`config.mk`:
```
export PLATFORM = ihp-sg13g2
export DESIGN_NAME = arith_arbiter
export DESIGN_NICKNAME = d
export VERILOG_FILES = /design/src/rtl/arith_pkg.sv /design/src/rtl/arith_unit.sv /design/src/rtl/rr_pick.sv /design/src/rtl/arith_arbiter.sv
export SDC_FILE = /design/constraint.sdc
export NUM_CORES = 1
export LEC_CHECK = 0
export CELL_PAD_IN_SITES_DETAIL_PLACEMENT = 2
export CELL_PAD_IN_SITES_GLOBAL_PLACEMENT = 2
export CORE_ASPECT_RATIO = 0.9
export CORE_MARGIN = 20
export CORE_UTILIZATION = 41
export DETAILED_ROUTE_END_ITERATION = 10
export DONT_BUFFER_PORTS = 1
export HOLD_SLACK_MARGIN = 0.08
export PLACE_DENSITY = 0.87
export SLEW_MARGIN = 20
export SYNTH_ARGS = -nofsm -noshare
export SYNTH_HDL_FRONTEND = slang
export SYNTH_SLANG_ARGS = --single-unit
```
`constraint.sdc`:
```
create_clock -name clk -period 2.4 [get_ports clk]
set_input_delay 0.24 -clock clk [delete_from_list [all_inputs] [get_ports clk]]
set_output_delay 0.24 -clock clk [all_outputs]
set_load 0.02 [all_outputs]
```
`src/rtl/arith_pkg.sv`:
```
// Shared types for the arith_arbiter slice: FSM states, flag bundle
// and the default datapath width.
package arith_pkg;

  localparam int ARITH_WIDTH = 32;

  typedef enum logic [1:0] {
    ARB_IDLE,
    ARB_EXEC,
    ARB_RSP
  } arb_state_e;

  typedef struct packed {
    logic overflow;
    logic carry;
    logic negative;
  } arith_flags_t;

endpackage

```
`src/rtl/arith_unit.sv`:
```
// Shared adder with signed-overflow, carry-out and negative flags.
module arith_unit
  import arith_pkg::*;
#(
  parameter int WIDTH = ARITH_WIDTH
) (
  input  logic [WIDTH-1:0] i_a,
  input  logic [WIDTH-1:0] i_b,
  output logic [WIDTH-1:0] o_result,
  output arith_flags_t     o_flags
);

  logic [WIDTH:0] w_sum;

  assign w_sum    = {1'b0, i_a} + {1'b0, i_b};
  assign o_result = w_sum[WIDTH-1:0];

  always_comb begin
    o_flags          = '0;
    o_flags.carry    = w_sum[WIDTH];
    o_flags.negative = w_sum[WIDTH-1];
    o_flags.overflow = (i_a[WIDTH-1] == i_b[WIDTH-1]) &&
                       (w_sum[WIDTH-1] != i_a[WIDTH-1]);
  end

endmodule

```
`src/rtl/rr_pick.sv`:
```
// Combinational round-robin picker: scans from last+1 upward with
// wrap-around and returns a one-hot grant plus its index.
module rr_pick #(
  parameter int NUM_REQ = 4,
  parameter int ID_W    = $clog2(NUM_REQ)
) (
  input  logic [NUM_REQ-1:0] i_req,
  input  logic [ID_W-1:0]    i_last,
  output logic [NUM_REQ-1:0] o_gnt,
  output logic [ID_W-1:0]    o_idx,
  output logic               o_any
);

  logic [ID_W:0] w_k;

  always_comb begin
    o_gnt = '0;
    o_idx = '0;
    o_any = 1'b0;
    w_k   = '0;
    for (int i = 1; i <= NUM_REQ; i++) begin
      w_k = {1'b0, i_last} + (ID_W+1)'(i);
      if (w_k >= (ID_W+1)'(NUM_REQ))
        w_k = w_k - (ID_W+1)'(NUM_REQ);
      if (!o_any && i_req[w_k[ID_W-1:0]]) begin
        o_any                 = 1'b1;
        o_idx                 = w_k[ID_W-1:0];
        o_gnt[w_k[ID_W-1:0]]  = 1'b1;
      end
    end
  end

endmodule

```
`src/rtl/arith_arbiter.sv`:
```
// Round-robin sequencer sharing one arith_unit among NUM_REQ clients.
// Define ARITH_ARB_PERF_EN to add per-requester grant counters.
module arith_arbiter
  import arith_pkg::*;
#(
  parameter int NUM_REQ = 4,
  parameter int WIDTH   = ARITH_WIDTH,
  parameter int ID_W    = $clog2(NUM_REQ)
) (
  input  logic                     clk,
  input  logic                     rst_n,
  input  logic [NUM_REQ-1:0]       req_valid,
  output logic [NUM_REQ-1:0]       req_ready,
  input  logic [NUM_REQ*WIDTH-1:0] req_a,
  input  logic [NUM_REQ*WIDTH-1:0] req_b,
  output logic                     rsp_valid,
  input  logic                     rsp_ready,
  output logic [ID_W-1:0]          rsp_id,
  output logic [WIDTH-1:0]         rsp_result,
  output logic                     rsp_overflow,
  output logic                     rsp_carry,
  output logic                     rsp_negative
`ifdef ARITH_ARB_PERF_EN
  ,
  output logic [NUM_REQ*16-1:0]    perf_grants
`endif
);

  arb_state_e         r_state;
  arb_state_e         w_next;
  logic [ID_W-1:0]    r_last;
  logic [ID_W-1:0]    r_id;
  logic [ID_W-1:0]    r_rsp_id;
  logic [ID_W-1:0]    w_idx;
  logic [NUM_REQ-1:0] w_gnt;
  logic               w_any;
  logic               w_accept;
  logic [WIDTH-1:0]   r_a;
  logic [WIDTH-1:0]   r_b;
  logic [WIDTH-1:0]   w_result;
  logic [WIDTH-1:0]   r_result;
  arith_flags_t       w_flags;
  arith_flags_t       r_flags;

  rr_pick #(
    .NUM_REQ (NUM_REQ),
    .ID_W    (ID_W)
  ) u_pick (
    .i_req  (req_valid),
    .i_last (r_last),
    .o_gnt  (w_gnt),
    .o_idx  (w_idx),
    .o_any  (w_any)
  );

  arith_unit #(
    .WIDTH (WIDTH)
  ) u_unit (
    .i_a      (r_a),
    .i_b      (r_b),
    .o_result (w_result),
    .o_flags  (w_flags)
  );

  assign w_accept = (r_state == ARB_IDLE) && w_any;
  // Gate with rst_n so no grant leaks out while reset is held.
  assign req_ready = (rst_n && r_state == ARB_IDLE) ? w_gnt : '0;

  always_comb begin
    w_next = r_state;
    unique case (r_state)
      ARB_IDLE: if (w_any)     w_next = ARB_EXEC;
      ARB_EXEC:                w_next = ARB_RSP;
      ARB_RSP:  if (rsp_ready) w_next = ARB_IDLE;
      default:                 w_next = ARB_IDLE;
    endcase
  end

  always_ff @(posedge clk or negedge rst_n) begin
    if (!rst_n) begin
      r_state <= ARB_IDLE;
      r_last  <= ID_W'(NUM_REQ-1);
      r_id    <= '0;
      r_a     <= '0;
      r_b     <= '0;
    end else begin
      r_state <= w_next;
      if (w_accept) begin
        r_last <= w_idx;
        r_id   <= w_idx;
        r_a    <= req_a[w_idx*WIDTH +: WIDTH];
        r_b    <= req_b[w_idx*WIDTH +: WIDTH];
      end
    end
  end

  always_ff @(posedge clk or negedge rst_n) begin
    if (!rst_n) begin
      r_result <= '0;
      r_flags  <= '0;
      r_rsp_id <= '0;
    end else if (r_state == ARB_EXEC) begin
      r_result <= w_result;
      r_flags  <= w_flags;
      r_rsp_id <= r_id;
    end
  end

  assign rsp_valid    = (r_state == ARB_RSP);
  assign rsp_id       = r_rsp_id;
  assign rsp_result   = r_result;
  assign rsp_overflow = r_flags.overflow;
  assign rsp_carry    = r_flags.carry;
  assign rsp_negative = r_flags.negative;

`ifdef ARITH_ARB_PERF_EN
  logic [15:0] r_perf [NUM_REQ];

  always_ff @(posedge clk or negedge rst_n) begin
    if (!rst_n) begin
      for (int i = 0; i < NUM_REQ; i++)
        r_perf[i] <= '0;
    end else begin
      for (int i = 0; i < NUM_REQ; i++)
        if (w_accept && w_gnt[i] && r_perf[i] != 16'hFFFF)
          r_perf[i] <= r_perf[i] + 16'd1;
    end
  end

  for (genvar g = 0; g < NUM_REQ; g++) begin : g_perf
    assign perf_grants[g*16 +: 16] = r_perf[g];
  end
`endif

endmodule

```
==> Word level (Yosys, flattened, before mapping) <==
Index checks and enable logic that the tools add are counted.
{ "op_classes": {"addsub": 9, "n_lt_le_gt_ge": 12, "eq_ne": 6, "n_shift": 2, "mux": 36, "n_bitwise": 3, "n_reduce_logical": 15} }
{ "ops": {"columns": ["operator", "n"], "rows": [
  ["128-bit by 8-bit variable part select with 32-bit output", 2],
  ["32-bit by 32-bit adder with 33-bit output", 1],
  ["2-bit two-way mux", 10],
  ["4-bit two-way mux", 5],
  ["3-bit >= comparator, second input constant", 4],
  ["2-bit by 3-bit < comparator with 1-bit output, second input constant", 4],
  ["1-bit two-way mux", 12],
  ["4-bit OR", 3],
  ["1-bit logical AND", 10],
  ["1-bit binary-select mux with 2-bit select", 4],
  ["1-bit demux with 2-bit select", 4],
  ["2-bit by 1-bit >= comparator with 1-bit output, second input constant", 4],
  ["2-bit by 1-bit subtractor with 2-bit output, second input constant", 4],
  ["2-bit by 2-bit adder with 3-bit output, second input constant", 2],
  ["2-bit one-hot mux with 3 select lines", 1],
  ["2-bit by 1-bit adder with 3-bit output, second input constant", 1],
  ["2-bit by 3-bit adder with 3-bit output, second input constant", 1],
  ["1-bit logical NOT", 3],
  ["2-bit by 1-bit == test with 1-bit output, second input constant", 1],
  ["2-bit == test, second input constant", 1],
  ["2-bit logical NOT", 1],
  ["2-bit by 1-bit inequality test with 1-bit output, second input constant", 1],
  ["2-bit inequality test, second input constant", 1],
  ["2-bit AND reduction", 1],
  ["other kinds (2)", 2]
]} }
{ "totals": {"register_bits": 107, "in_bits": 263, "out_inout_bits": 42, "wordCells": 93} }

==> Logic depth before layout (Yosys ltp) <==
Gate-level depths: netlist (run 1).
{ "depth": {"word_depth": 17, "depth_mapped": 13, "mapped_depth_nobuf": 10} }

==> Cells and area by module <==
Synthesis (run 1) repeated with hierarchy kept, for this count alone.
{ "unflattened": {"cells_unflattened": 630, "area_unflattened_um2": 13586.0} }
{ "by_module_without_submodules": {"columns": ["module", "instances", "cells_each", "area_each_um2", "seq_area_each_um2"], "rows": [
  ["arith_arbiter", 1, 319, 10331.2, 5241.8],
  ["arith_unit", 1, 275, 2882.9, 0.0],
  ["rr_pick", 1, 36, 371.9, 0.0]
]} }

==> Least setup slack after synthesis (run 1) <==
OpenSTA, ideal clock, no wires.
{ "synth_path": {"kind": "reg2reg", "from": "register r_a[2]", "to": "register r_flags, in the netlist rsp_overflow", "arrival_ps": 1567, "slack_ps": 711, "path_stages_with_launch": 13, "n_path_buf": 2, "period_less_slack_ps": 1689, "path_cell_list": "dfrbpq_1 -> buf_8 -> o21ai_1 -> a21oi_2 -> nand3_1 -> a221oi_1 -> buf_2 -> and4_2 -> o21ai_1 -> a221oi_1 -> nor2_2 -> or4_1 -> nand3_1"} }
{ "synth_between": {"elab_chain_cells": 3} }
{ "synth_rtl": {"columns": ["item", "line", "rtl"], "rows": [
  ["start, declared", "arith_arbiter.sv:38", "logic [WIDTH-1:0] r_a;"],
  ["start signal, assigned", "arith_arbiter.sv:91", "r_a <= req_a[w_idx*WIDTH +: WIDTH];"],
  ["32-bit by 32-bit adder with 33-bit output", "arith_unit.sv:15", "assign w_sum = {1'b0, i_a} + {1'b0, i_b};"],
  ["1-bit inequality test", "arith_unit.sv:23", "(w_sum[WIDTH-1] != i_a[WIDTH-1]);"],
  ["1-bit logical AND", "arith_unit.sv:22", "o_flags.overflow = (i_a[WIDTH-1] == i_b[WIDTH-1]) &&"],
  ["end signal, assigned", "arith_arbiter.sv:104", "r_flags <= w_flags;"],
  ["end, declared", "arith_arbiter.sv:43", "arith_flags_t r_flags;"]
]} }
No other way between the ends.
A chain may end at the register's enable or synchronous reset.

==> Worst setup path after layout (run 1) <==
{ "layout_path": {"from": "register r_last[0]", "to": "register r_b[31]"} }
{ "layout_between": {"elab_chain_cells": 16, "word_cells_on_any_way": 40} }
{ "layout_rtl": {"columns": ["item", "line", "rtl"], "rows": [
  ["start, declared", "arith_arbiter.sv:31", "logic [ID_W-1:0] r_last;"],
  ["start signal, assigned", "arith_arbiter.sv:82", "r_last <= ID_W'(NUM_REQ-1);"],
  ["start signal, assigned", "arith_arbiter.sv:89", "r_last <= w_idx;"],
  ["2-bit by 1-bit adder with 3-bit output", "rr_pick.sv:22", "w_k = {1'b0, i_last} + (ID_W+1)'(i);"],
  ["3-bit >= comparator / 2-bit by 1-bit subtractor with 2-bit output (equally long branches)", "rr_pick.sv:23, rr_pick.sv:24", null],
  ["2-bit two-way mux", "rr_pick.sv:23", "if (w_k >= (ID_W+1)'(NUM_REQ))"],
  ["1-bit binary-select mux with 2-bit select", "rr_pick.sv:25", "if (!o_any && i_req[w_k[ID_W-1:0]]) begin"],
  ["1-bit two-way mux (implied by the code)", "rr_pick.sv:25", null],
  ["1-bit two-way mux", "rr_pick.sv:25", null],
  ["1-bit logical NOT", "rr_pick.sv:25", null],
  ["1-bit logical AND", "rr_pick.sv:25", null],
  ["1-bit two-way mux", "rr_pick.sv:25", null],
  ["1-bit logical NOT", "rr_pick.sv:25", null],
  ["1-bit logical AND", "rr_pick.sv:25", null],
  ["1-bit two-way mux", "rr_pick.sv:25", null],
  ["1-bit logical NOT", "rr_pick.sv:25", null],
  ["1-bit logical AND", "rr_pick.sv:25", null],
  ["2-bit two-way mux / 1-bit two-way mux (equally long branches)", "rr_pick.sv:25", null],
  ["128-bit by 8-bit variable part select with 32-bit output / 1-bit logical AND (equally long branches)", "arith_arbiter.sv:92, arith_arbiter.sv:65", null],
  ["end signal, assigned", "arith_arbiter.sv:92", "r_b <= req_b[w_idx*WIDTH +: WIDTH];"],
  ["end, declared", "arith_arbiter.sv:39", "logic [WIDTH-1:0] r_b;"]
]} }
Parallel ways exist; a longest one is shown, timed or not. The select of a mux whose other input is x is not followed.

==> summary.txt, run 1 <==
Final layout
  • Storage element area: roughly 5200 um2
  • P&R area growth vs syn: 4.38%
  • # diodes: 0
  • Multi-input logic area: around 7500 um2
  • Nets@finish: 971
  • Layout cell share with drive strength beyond 1: 0.0590
  • Fill cells: 1931
  • Commonest non-fill, non-tap cell in the layout: dfrbpq_1
  • Most frequent cells in the layout: dfrbpq_1, nand2_1, o21ai_1

Global routing
  • Gr usage total: 0.0940
  • Initial antenna violation count: 0
  • Vias in the first global route: approximately 6100
  • Largest net degree at the start of global routing: approximately 110
  • First-pass GRT wire length: about 51 mm
  • Remaining Overflow, GRT: 0

Timing
  • Setup Skew: 0.00393 ns
  • Final hold viol count: 0
  • Setup TNS: 0 ns
  • Fmax: 466 MHz
  • Tmin final: about 2.1 ns
  • Worst slew pin tran: approximately 0.41 ns
  • Tcrit/Tclk final: 0.893
  • Final setup fails: 0
  • RSZ-0062 raised after global routing: false
  • Fin. max-slew vios: 0
  • Slew margin rel.: 0.837
  • Max-fanout violation count: 1

Outcome
  • Status: finished, violations left
  • Failing checks: fanout limit

Setup path
  • Worst Path Required: approximately 2.6 ns
  • WS Path Type: reg2reg
  • CP Max Fanout: 8
  • CP Cell Sequence: nand2_1 > a221oi_1 > buf_8 > buf_2 > buf_1 > mux4_1 > mux2_1
  • Critical Path Source Type: flip-flop
  • Worst path max stage delay: approximately 0.37 ns
  • Slowest-stage cell, CP: buf_1
  • CP arrival: between 2 and 2.5 ns
  • Setup crit end kind: flip-flop

Die
  • Tap Cells: 0
  • Die W: between 200 and 250 um
  • Core box area: around 32000 um2
  • Die area: 49200 um2
  • Cell row count: 44
  • I/O Pins: about 300
  • Die Span Y: 212 um
  • Initial core utilization: 0.426

Yosys
  • Library cells used by synthesis: 37
  • Yosys warns: 1
  • Yosys top cell area share: 0.383
  • Post-synthesis compound-gate area fraction: 0.102
  • Sequential area share after synthesis: 0.383
  • Mapped Cells: 720
  • Register bit total from synthesis: 106
  • Post-synthesis xor/xnor area fraction: 0.0621
  • Simple-gate portion of the synthesized area: 0.130
  • Syn_area_per_cell: around 19 um2
  • Post-Synthesis Net Count: approximately 980
  • Mapped cell area: around 14000 um2
  • Top FF cell, synth: dfrbpq_1
  • Post-synth top area cell: dfrbpq_1
  • Synth top area cells: dfrbpq_1, mux4_1, mux2_1
  • Largest family of logic cells by synthesized area: multiplexers
  • Multiplexer area fraction after synthesis: 0.262

Drt
  • Via/cell ratio: 7.97
  • Drt drc: 0
  • DRT Wirelength: around 36 mm
  • Initial DRC count: between 300 and 400
  • Routed length per placed instance: about 50 um
  • Antenna Violating Nets Remaining: 0
  • DRT Pass-1 Iters: 6
  • Via count: 5678

Clocking
  • CTS Buf Count: 17
  • Later-pin clock latency in the skew report: 0.30 ns
  • Root Driver: buf_8
  • H-tree depth: 4
  • Worst-path clk slew: ~0.03 ns
  • Worst-case clock buffer depth: 2
  • Clock sink count: 106
  • CTS tree: built

Flow run
  • Max cap viols: 0

Placed design
  • RD Place Congestion: 0.640
  • I/O Buffers: 0
  • Dpl hpwl: between 20 and 30 mm

Worst hold path
  • Hold crit path type: in2async
## worst paths after layout
path | from | endpoint | slack (ns) | cells past startpoint
hold / removal | rst_n | rsp_result[17] | 0.06 | 0
setup reg to reg | r_last[0] | r_b[31] | 0.26 | 7
hold reg to reg | r_id[0] | r_id[0] | 0.31 | 2
min in group clk | rsp_ready | r_state[1] | 0.11 | 2
setup / recovery | r_last[0] | r_b[31] | 0.26 | 7
max in group asynchronous | rst_n | r_a[21] | 1.94 | 1
## synthesized netlist by cell type, types with 2 or more instances
| cell | number |
|---|---|
| dfrbpq_1 | 106 |
| nand2b_1 | 7 |
| a21oi_2 | 2 |
| buf_1 | 56 |
| a221oi_1 | 17 |
| nor2b_1 | 4 |
| nor4_1 | 6 |
| xor2_1 | 16 |
| a21o_1 | 18 |
| o21ai_1 | 67 |
| nand2_1 | 69 |
| inv_1 | 16 |
| a21oi_1 | 23 |
| nand3_1 | 20 |
| mux2_1 | 61 |
| nand3b_1 | 4 |
| and4_1 | 3 |
| and3_1 | 6 |
| nor3_1 | 9 |
| or2_1 | 9 |
| a22oi_1 | 6 |
| buf_2 | 19 |
| buf_8 | 6 |
| xnor2_1 | 42 |
| mux4_1 | 64 |
| and2_1 | 9 |
| nor2_1 | 33 |
| nand4_1 | 13 |
## per-stage QoR
step	setup WS, ns	instances	area (um2)	utilization	hold slack, ns
3_3_place_gp	0.226	686	13300	0.419	0.299
3_5_place_dp	0.139	686	13300	0.419	0.302
5_1_grt	0.119	712	14100	0.445	0.0932
4_1_cts	0.0933	709	14100	0.444	0.0891
2_1_floorplan	0.711	720	13500	-	0.281
6_report	0.256	712	14100	0.445	0.0602
## critical path, delay by kind of cell, from the launching register on
| kind | cells | cell delay, ns |
|---|---|---|
| buffers and inverters | 3 | 0.75 |
| muxes | 2 | 0.49 |
| AOI/OAI and AO/OA | 1 | 0.31 |
| DFF | 1 | 0.28 |
| and+or+nand+nor | 1 | 0.18 |
## logic make-up after synthesis
group	Yosys count
xor gates and xnor gates	58
muxes	125
buffers and inverters	98
AOI/OAI and AO/OA	133
and+or+nand+nor	200
DFF	106
## repair_timing
action / 4_1_cts / 5_1_grt
endpoints found under the setup margin: 0 / 7
endpoints found under the hold margin: 0 / 1
resized for setup: 0 / 0
hold buffers: 0 / 1
setup buffers: 0 / 2
## routing by layer
layer / wire length [um] / GRT usage / vias to the layer above
Metal2: 20500 / 0.254 / 2774
Metal4: 814 / 0.0000896 / 0
Metal5: 0 / 0 / -
Metal3: 14200 / 0.136 / 139
Metal1: - / - / 2765
## layout make-up
class / count / area share
Timing Repair Buffer: 51 / 0.0386
Inverter: 16 / 0.00616
Sequential cell: 106 / 0.367
Clock inverter: 6 / 0.00231
Clock buffer: 17 / 0.0530
Multi-Input combinational cell: 516 / 0.533
## sequential cells by signal, indices dropped and copies added, names as in the netlist
register and count:
r_a 32, r_b 32, rsp_result 32, r_id 2
r_last 2, r_state 2, rsp_id 2, rsp_carry 1
rsp_overflow 1
Power of run 1 is not shown: default switching activity piles up to over one toggle a cycle in this logic, so the estimate is an artifact.
==> inputs of run 2 (changes only) <==
CORE_UTILIZATION = 45   (was 41)
PLACE_DENSITY = 0.94   (was 0.87)
clock period = 2.8 ns   (was 2.4 ns; I/O delays follow)
==> summary.txt, run 2 (same netlist as run 1, synthesis figures left out) <==
Die
  • Initial core utilization: 0.468 (+0.0415)
  • Die W: 223 um (-3.8%)
  • Tap Cells: 0 (unchanged)
  • I/O Pins: 305 (unchanged)
  • Cell row count: 42 (-4.5%)
  • Die area: 45600 um2 (-7.3%)
  • Die Span Y: 205 um (-3.7%)
  • Core box area: 29000 um2 (-8.9%)

Global routing
  • Vias in the first global route: 6000 (-1.6%)
  • Gr usage total: 0.0968 (+0.00278)
  • Largest net degree at the start of global routing: 111 (unchanged)
  • Initial antenna violation count: 0 (unchanged)
  • Remaining Overflow, GRT: 0 (unchanged)
  • First-pass GRT wire length: 49.3 mm (-4.2%)

Setup path
  • R2r endpoint: r_a[0]
  • WS Path Type: reg2reg
  • CP Max Fanout: 8 (unchanged)
  • Buf/Inv on CP: 5 (+2)
  • CP delay by family, top: buffers and inverters
  • CP Cell Sequence: buf_1 > nor2_1 > a221oi_1 > buf_8 > buf_2 > buf_2 > buf_1 > mux4_1 > mux2_1
  • Worst Path Required: 2.99 ns (+0.41 ns)
  • Setup slack, reg-to-reg: 0.47 ns (+0.21 ns)
  • Worst reg2reg path depth: 9 (+2)
  • CP arrival: 2.52 ns (+0.20 ns)
  • Setup crit end kind: flip-flop
  • Slowest-stage cell, CP: buf_1
  • Worst path max stage delay: 0.37 ns (about the same)
  • Critical Path Source Type: flip-flop
  • Worst r2r src: r_last[1]

Timing
  • Setup TNS: 0 ns (unchanged)
  • WHS: 0.0838 ns (+0.0236 ns)
  • Fin. max-slew vios: 0 (unchanged)
  • Max-fanout violation count: 1 (unchanged)
  • Fmax: 428 MHz (-8.2%)
  • Final setup fails: 0 (unchanged)
  • Setup Skew: 0.00530 ns (+0.00137 ns)
  • RSZ-0062 raised after global routing: false
  • Worst slew pin tran: 0.728 ns (+0.320 ns)
  • Tcrit/Tclk final: 0.834 (-0.0596)
  • Tmin final: 2.33 ns (+0.191 ns)
  • Final hold viol count: 0 (unchanged)
  • Slew margin rel.: 0.710 (-0.128)

Placed design
  • Dpl hpwl: 27.3 mm (-6.2%)
  • I/O Buffers: 0 (unchanged)
  • Post-DP Area: 13400 um2 (+0.78%)
  • RD Place Congestion: 0.629 (-1.7%)

Drt
  • Drt drc: 0 (unchanged)
  • Via/cell ratio: 7.82 (-1.9%)
  • DRT Wirelength: 34.0 mm (-4.5%)
  • DRT Pass-1 Iters: 4 (-2)
  • Via count: 5540 (-2.4%)
  • Routed length per placed instance: 48.0 um (-4.0%)
  • Initial DRC count: 333 (+0.60%)
  • Antenna Violating Nets Remaining: 0 (unchanged)

Clocking
  • CTS Buf Count: 17 (unchanged)
  • CTS tree: built
  • Post-CTS setup buffers: 0 (unchanged)
  • Worst-path clk slew: 0.03 ns (about the same)
  • Clock sink count: 106 (unchanged)
  • Later-pin clock latency in the skew report: 0.31 ns (about the same)
  • Worst-case clock buffer depth: 2 (unchanged)
  • Root Driver: buf_8
  • Hold Buf Count CTS: 0 (unchanged)
  • H-tree depth: 4 (unchanged)
  • Post-CTS resize count: 0 (unchanged)

Final layout
  • Design area: 14200 um2 (+0.49%)
  • Most frequent cells in the layout: dfrbpq_1, nand2_1, o21ai_1
  • Layout cell share with drive strength beyond 1: 0.0636 (+0.00457)
  • Nets@finish: 967 (-0.41%)
  • P&R area growth vs syn: 4.89%
  • Fill cells: 1719 (-11%)
  • # diodes: 0 (unchanged)
  • Commonest non-fill, non-tap cell in the layout: dfrbpq_1

Worst hold path
  • Hold crit path type: in2async

Outcome
  • Status: finished, violations left
  • Failing checks: fanout limit

Flow run
  • Max cap viols: 0 (unchanged)
==> run 2: final cells by class <==
type / count / area (um2) / share of cell area
sequential: 106 / 5190 / 0.365
clock inverter: 6 / 32.7 / 0.00230
inverter: 16 / 87.1 / 0.00613
timing repair buffer: 47 / 615 / 0.0433
multi-input combinational: 516 / 7530 / 0.530
clock buffer: 17 / 749 / 0.0527
==> run 2: metrics by stage <==
step                instances  utilization  setup slack [ns]
finish                    708        0.491             0.465
global route              708        0.491             0.235
CTS                       708        0.491             0.455
detailed placement        685        0.464             0.467
global placement          685        0.464             0.546
floorplan                 720            -              1.10
==> run 2: worst max path at each step <==
stage / from / end / slack [ns] / cells after the start
2_1_floorplan: req_valid[1] / r_b[21] / 1.10 / 9
3_3_place_gp: r_a[2] / rsp_overflow / 0.55 / 10
3_5_place_dp: r_last[1] / r_a[0] / 0.47 / 9
4_1_cts: r_b[1] / rsp_overflow / 0.45 / 10
5_1_grt: r_b[1] / rsp_overflow / 0.23 / 10
6_report: r_last[1] / r_a[0] / 0.47 / 9
==> run 2: layer usage <==
metal / track usage / routed length [um]
Metal2: 0.257 / 19400
Metal3: 0.141 / 14000
Metal4: 0.00153 / 599
Metal5: 0 / 0
==> run 2: worst reg2reg max path, stage by stage, from the launching register on <==
cell	delay, ns
dfrbpq_1	0.24
buf_1	0.18
nor2_1	0.09
a221oi_1	0.25
buf_8	0.17
buf_2	0.19
buf_2	0.24
buf_1	0.38
mux4_1	0.36
mux2_1	0.13
Power of run 2 is left out for the same reason.
==> inputs of run 3 (changes only) <==
ABC_AREA = 1   (was unset)
CORE_UTILIZATION = 38   (was 45)
PLACE_DENSITY = 0.87   (was 0.94)
clock period = 2.4 ns   (was 2.8 ns; I/O delays follow)
==> summary.txt, run 3 <==
Yosys
  • Library cells used by synthesis: 25 (-32%)
  • Sequential area share after synthesis: 0.410 (+0.0263)
  • Mapped Cells: 887 (+23%)
  • Register bit total from synthesis: 106 (unchanged)
  • Yosys top cell area share: 0.410 (+0.0263)
  • Mapped cell area: 12700 um2 (-6.4%)
  • Syn_area_per_cell: 14.3 um2 (-24%)
  • Most frequent cell after synthesis: o21ai_1
  • Yosys warns: 1 (unchanged)
  • Top cells by count, synth: o21ai_1, a21oi_1, dfrbpq_1
  • Post-Synthesis Net Count: 1150 (+17%)
  • Synth top area cells: dfrbpq_1, o21ai_1, mux2_1
  • Top FF cell, synth: dfrbpq_1
  • Post-synth top area cell: dfrbpq_1

Final layout
  • Nets@finish: 1387 (+43%)
  • Layout cell share with drive strength beyond 1: 0.0816 (+0.0180)
  • Final core occ: 0.484 (-0.00701)
  • Design area: 15800 um2 (+11%)
  • Commonest non-fill, non-tap cell in the layout: buf_1
  • # diodes: 0 (unchanged)
  • Most frequent cells in the layout: buf_1, o21ai_1, a21oi_1
  • Final Non-Filler Cells: 1128 (+59%)
  • P&R area growth vs syn: 24.6%

Timing
  • Tmin final: 2.67 ns (+0.334 ns)
  • Fin. max-slew vios: 0 (unchanged)
  • Setup WS post-layout: -0.269 ns (-0.734 ns)
  • Slew margin rel.: 0.794 (+0.0839)
  • Setup Skew: 0.00348 ns (-0.00182 ns)
  • Tcrit/Tclk final: 1.11 (+0.278)
  • Fmax: 375 MHz (-13%)
  • Max-fanout violation count: 1 (unchanged)
  • Final hold viol count: 0 (unchanged)
  • Final setup fails: 11 (+11)
  • WHS: 0.0640 ns (-0.0198 ns)
  • RSZ-0062 raised after global routing: true
  • Worst slew pin tran: 0.517 ns (-0.210 ns)

Die
  • Tap Cells: 0 (unchanged)
  • Die area: 49600 um2 (+8.8%)
  • I/O Pins: 305 (unchanged)
  • Core box area: 32700 um2 (+13%)
  • Cell row count: 45 (+7.1%)
  • Initial core utilization: 0.388 (-0.0796)
  • Die Span Y: 213 um (+4.2%)
  • Die W: 233 um (+4.3%)

Global routing
  • First-pass GRT wire length: 69.6 mm (+41%)
  • Remaining Overflow, GRT: 0 (unchanged)
  • Vias in the first global route: 8335 (+39%)
  • Initial antenna violation count: 0 (unchanged)
  • Largest net degree at the start of global routing: 107 (-3.6%)
  • Gr usage total: 0.128 (+0.0312)

Setup path
  • Cell mode on critical path: nand2_2
  • CP Max Fanout: 3 (-5)
  • CP startpoint: r_a[1]
  • Slowest-stage cell, CP: dfrbpq_2
  • Critical Path Source Type: flip-flop
  • WS Path Type: reg2reg
  • Setup crit end kind: flip-flop
  • Worst r2r src: r_a[1]
  • Worst Path Required: 2.59 ns (-0.40 ns)
  • CP arrival: 2.86 ns (+0.34 ns)
  • Worst path max stage delay: 0.20 ns (-0.17 ns)

Placed design
  • Post-DP Area: 13000 um2 (-2.9%)
  • Dpl hpwl: 31.2 mm (+14%)
  • I/O Buffers: 0 (unchanged)
  • Cell count after placement: 926 (+35%)
  • RD Place Congestion: 0.635 (+0.94%)

Clocking
  • Worst-path clk slew: 0.03 ns (about the same)
  • CTS tree: built
  • H-tree depth: 4 (unchanged)
  • Worst-case clock buffer depth: 2 (unchanged)
  • Root Driver: buf_8
  • Clock sink count: 106 (unchanged)
  • CTS Buf Count: 17 (unchanged)
  • Later-pin clock latency in the skew report: 0.30 ns (about the same)

Drt
  • Drt drc: 0 (unchanged)
  • Routed length per placed instance: 42.6 um (-11%)
  • DRT Wirelength: 48.0 mm (+41%)
  • Via/cell ratio: 6.77 (-13%)
  • Initial DRC count: 438 (+32%)
  • DRT Pass-1 Iters: 7 (+3)
  • Antenna Violating Nets Remaining: 0 (unchanged)
  • Via count: 7636 (+38%)

Outcome
  • Status: finished, violations left
  • Failing checks: fanout limit, setup timing

Flow run
  • Max cap viols: 0 (unchanged)

Worst hold path
  • Hold crit path type: in2async
## run 3: cell types whose count changed in the layout (fill, tap and decap cells not counted), sizes merged, moves of 45 or more
cell / delta
a22oi: +58
buf: +169
a21oi: +85
nand2: +45
o21ai: +80
dlygate4sd3: +62
mux4: -64
## run 3: critical path: cells and delay by family, from the launching register on
kind | cells | cell delay, ns
AND/OR/NAND/NOR | 32 | 1.98
XOR/XNOR | 1 | 0.14
buffers and inverters | 2 | 0.23
flip-flops | 1 | 0.20
## run 3: cell type report
| cell class | count | area, um2 |
|---|---|---|
| Inverter | 53 | 292 |
| Fill cell | 2122 | 16900 |
| Multi-Input combinational cell | 668 | 6810 |
| Timing Repair Buffer | 278 | 2720 |
| Clock buffer | 17 | 749 |
| Sequential cell | 106 | 5200 |
| Clock inverter | 6 | 32.7 |
## run 3: timing repair
item                       4_1_cts  5_1_grt
setup endpoints to repair       16       76
hold buffers                    60        2
setup buffers                  145       30
hold endpoints to repair        61        6
resized for setup                4       28
pin swaps                        5        9
## run 3: final timing paths
check,slack (ns),depth (start not counted),end
worst max-delay path,-0.27,35,rsp_result[31]
worst min-delay path,0.06,0,r_a[7]
worst max register to register,-0.27,35,rsp_result[31]
worst min register to register,0.32,1,r_id[0]
max in group asynchronous,1.82,1,rsp_result[8]
min in group clk,0.11,2,r_a[23]
## run 3: metal layers
metal	up-vias	routed length, um	global-route usage
Metal5	-	10	0
Metal4	2	2220	0.0134
Metal3	214	19100	0.181
Metal2	3774	26700	0.339
Metal1	3646	-	-
## run 3: cells by family after synthesis
group | synth area share
DFF | 0.410
xor gates and xnor gates | 0.0355
AOI/OAI and AO/OA | 0.244
buffers and inverters | 0.0577
muxes | 0.0945
and+or+nand+nor | 0.158
## run 3: through the flow
step	setup slack [ns]	TNS, ns
floorplan	0.284	0
global placement	0.0267	0
detailed placement	-0.0925	-0.402
CTS	-0.0419	-0.0898
global route	-0.501	-5.45
finish	-0.269	-2.02
Power of run 3 is left out for the same reason.
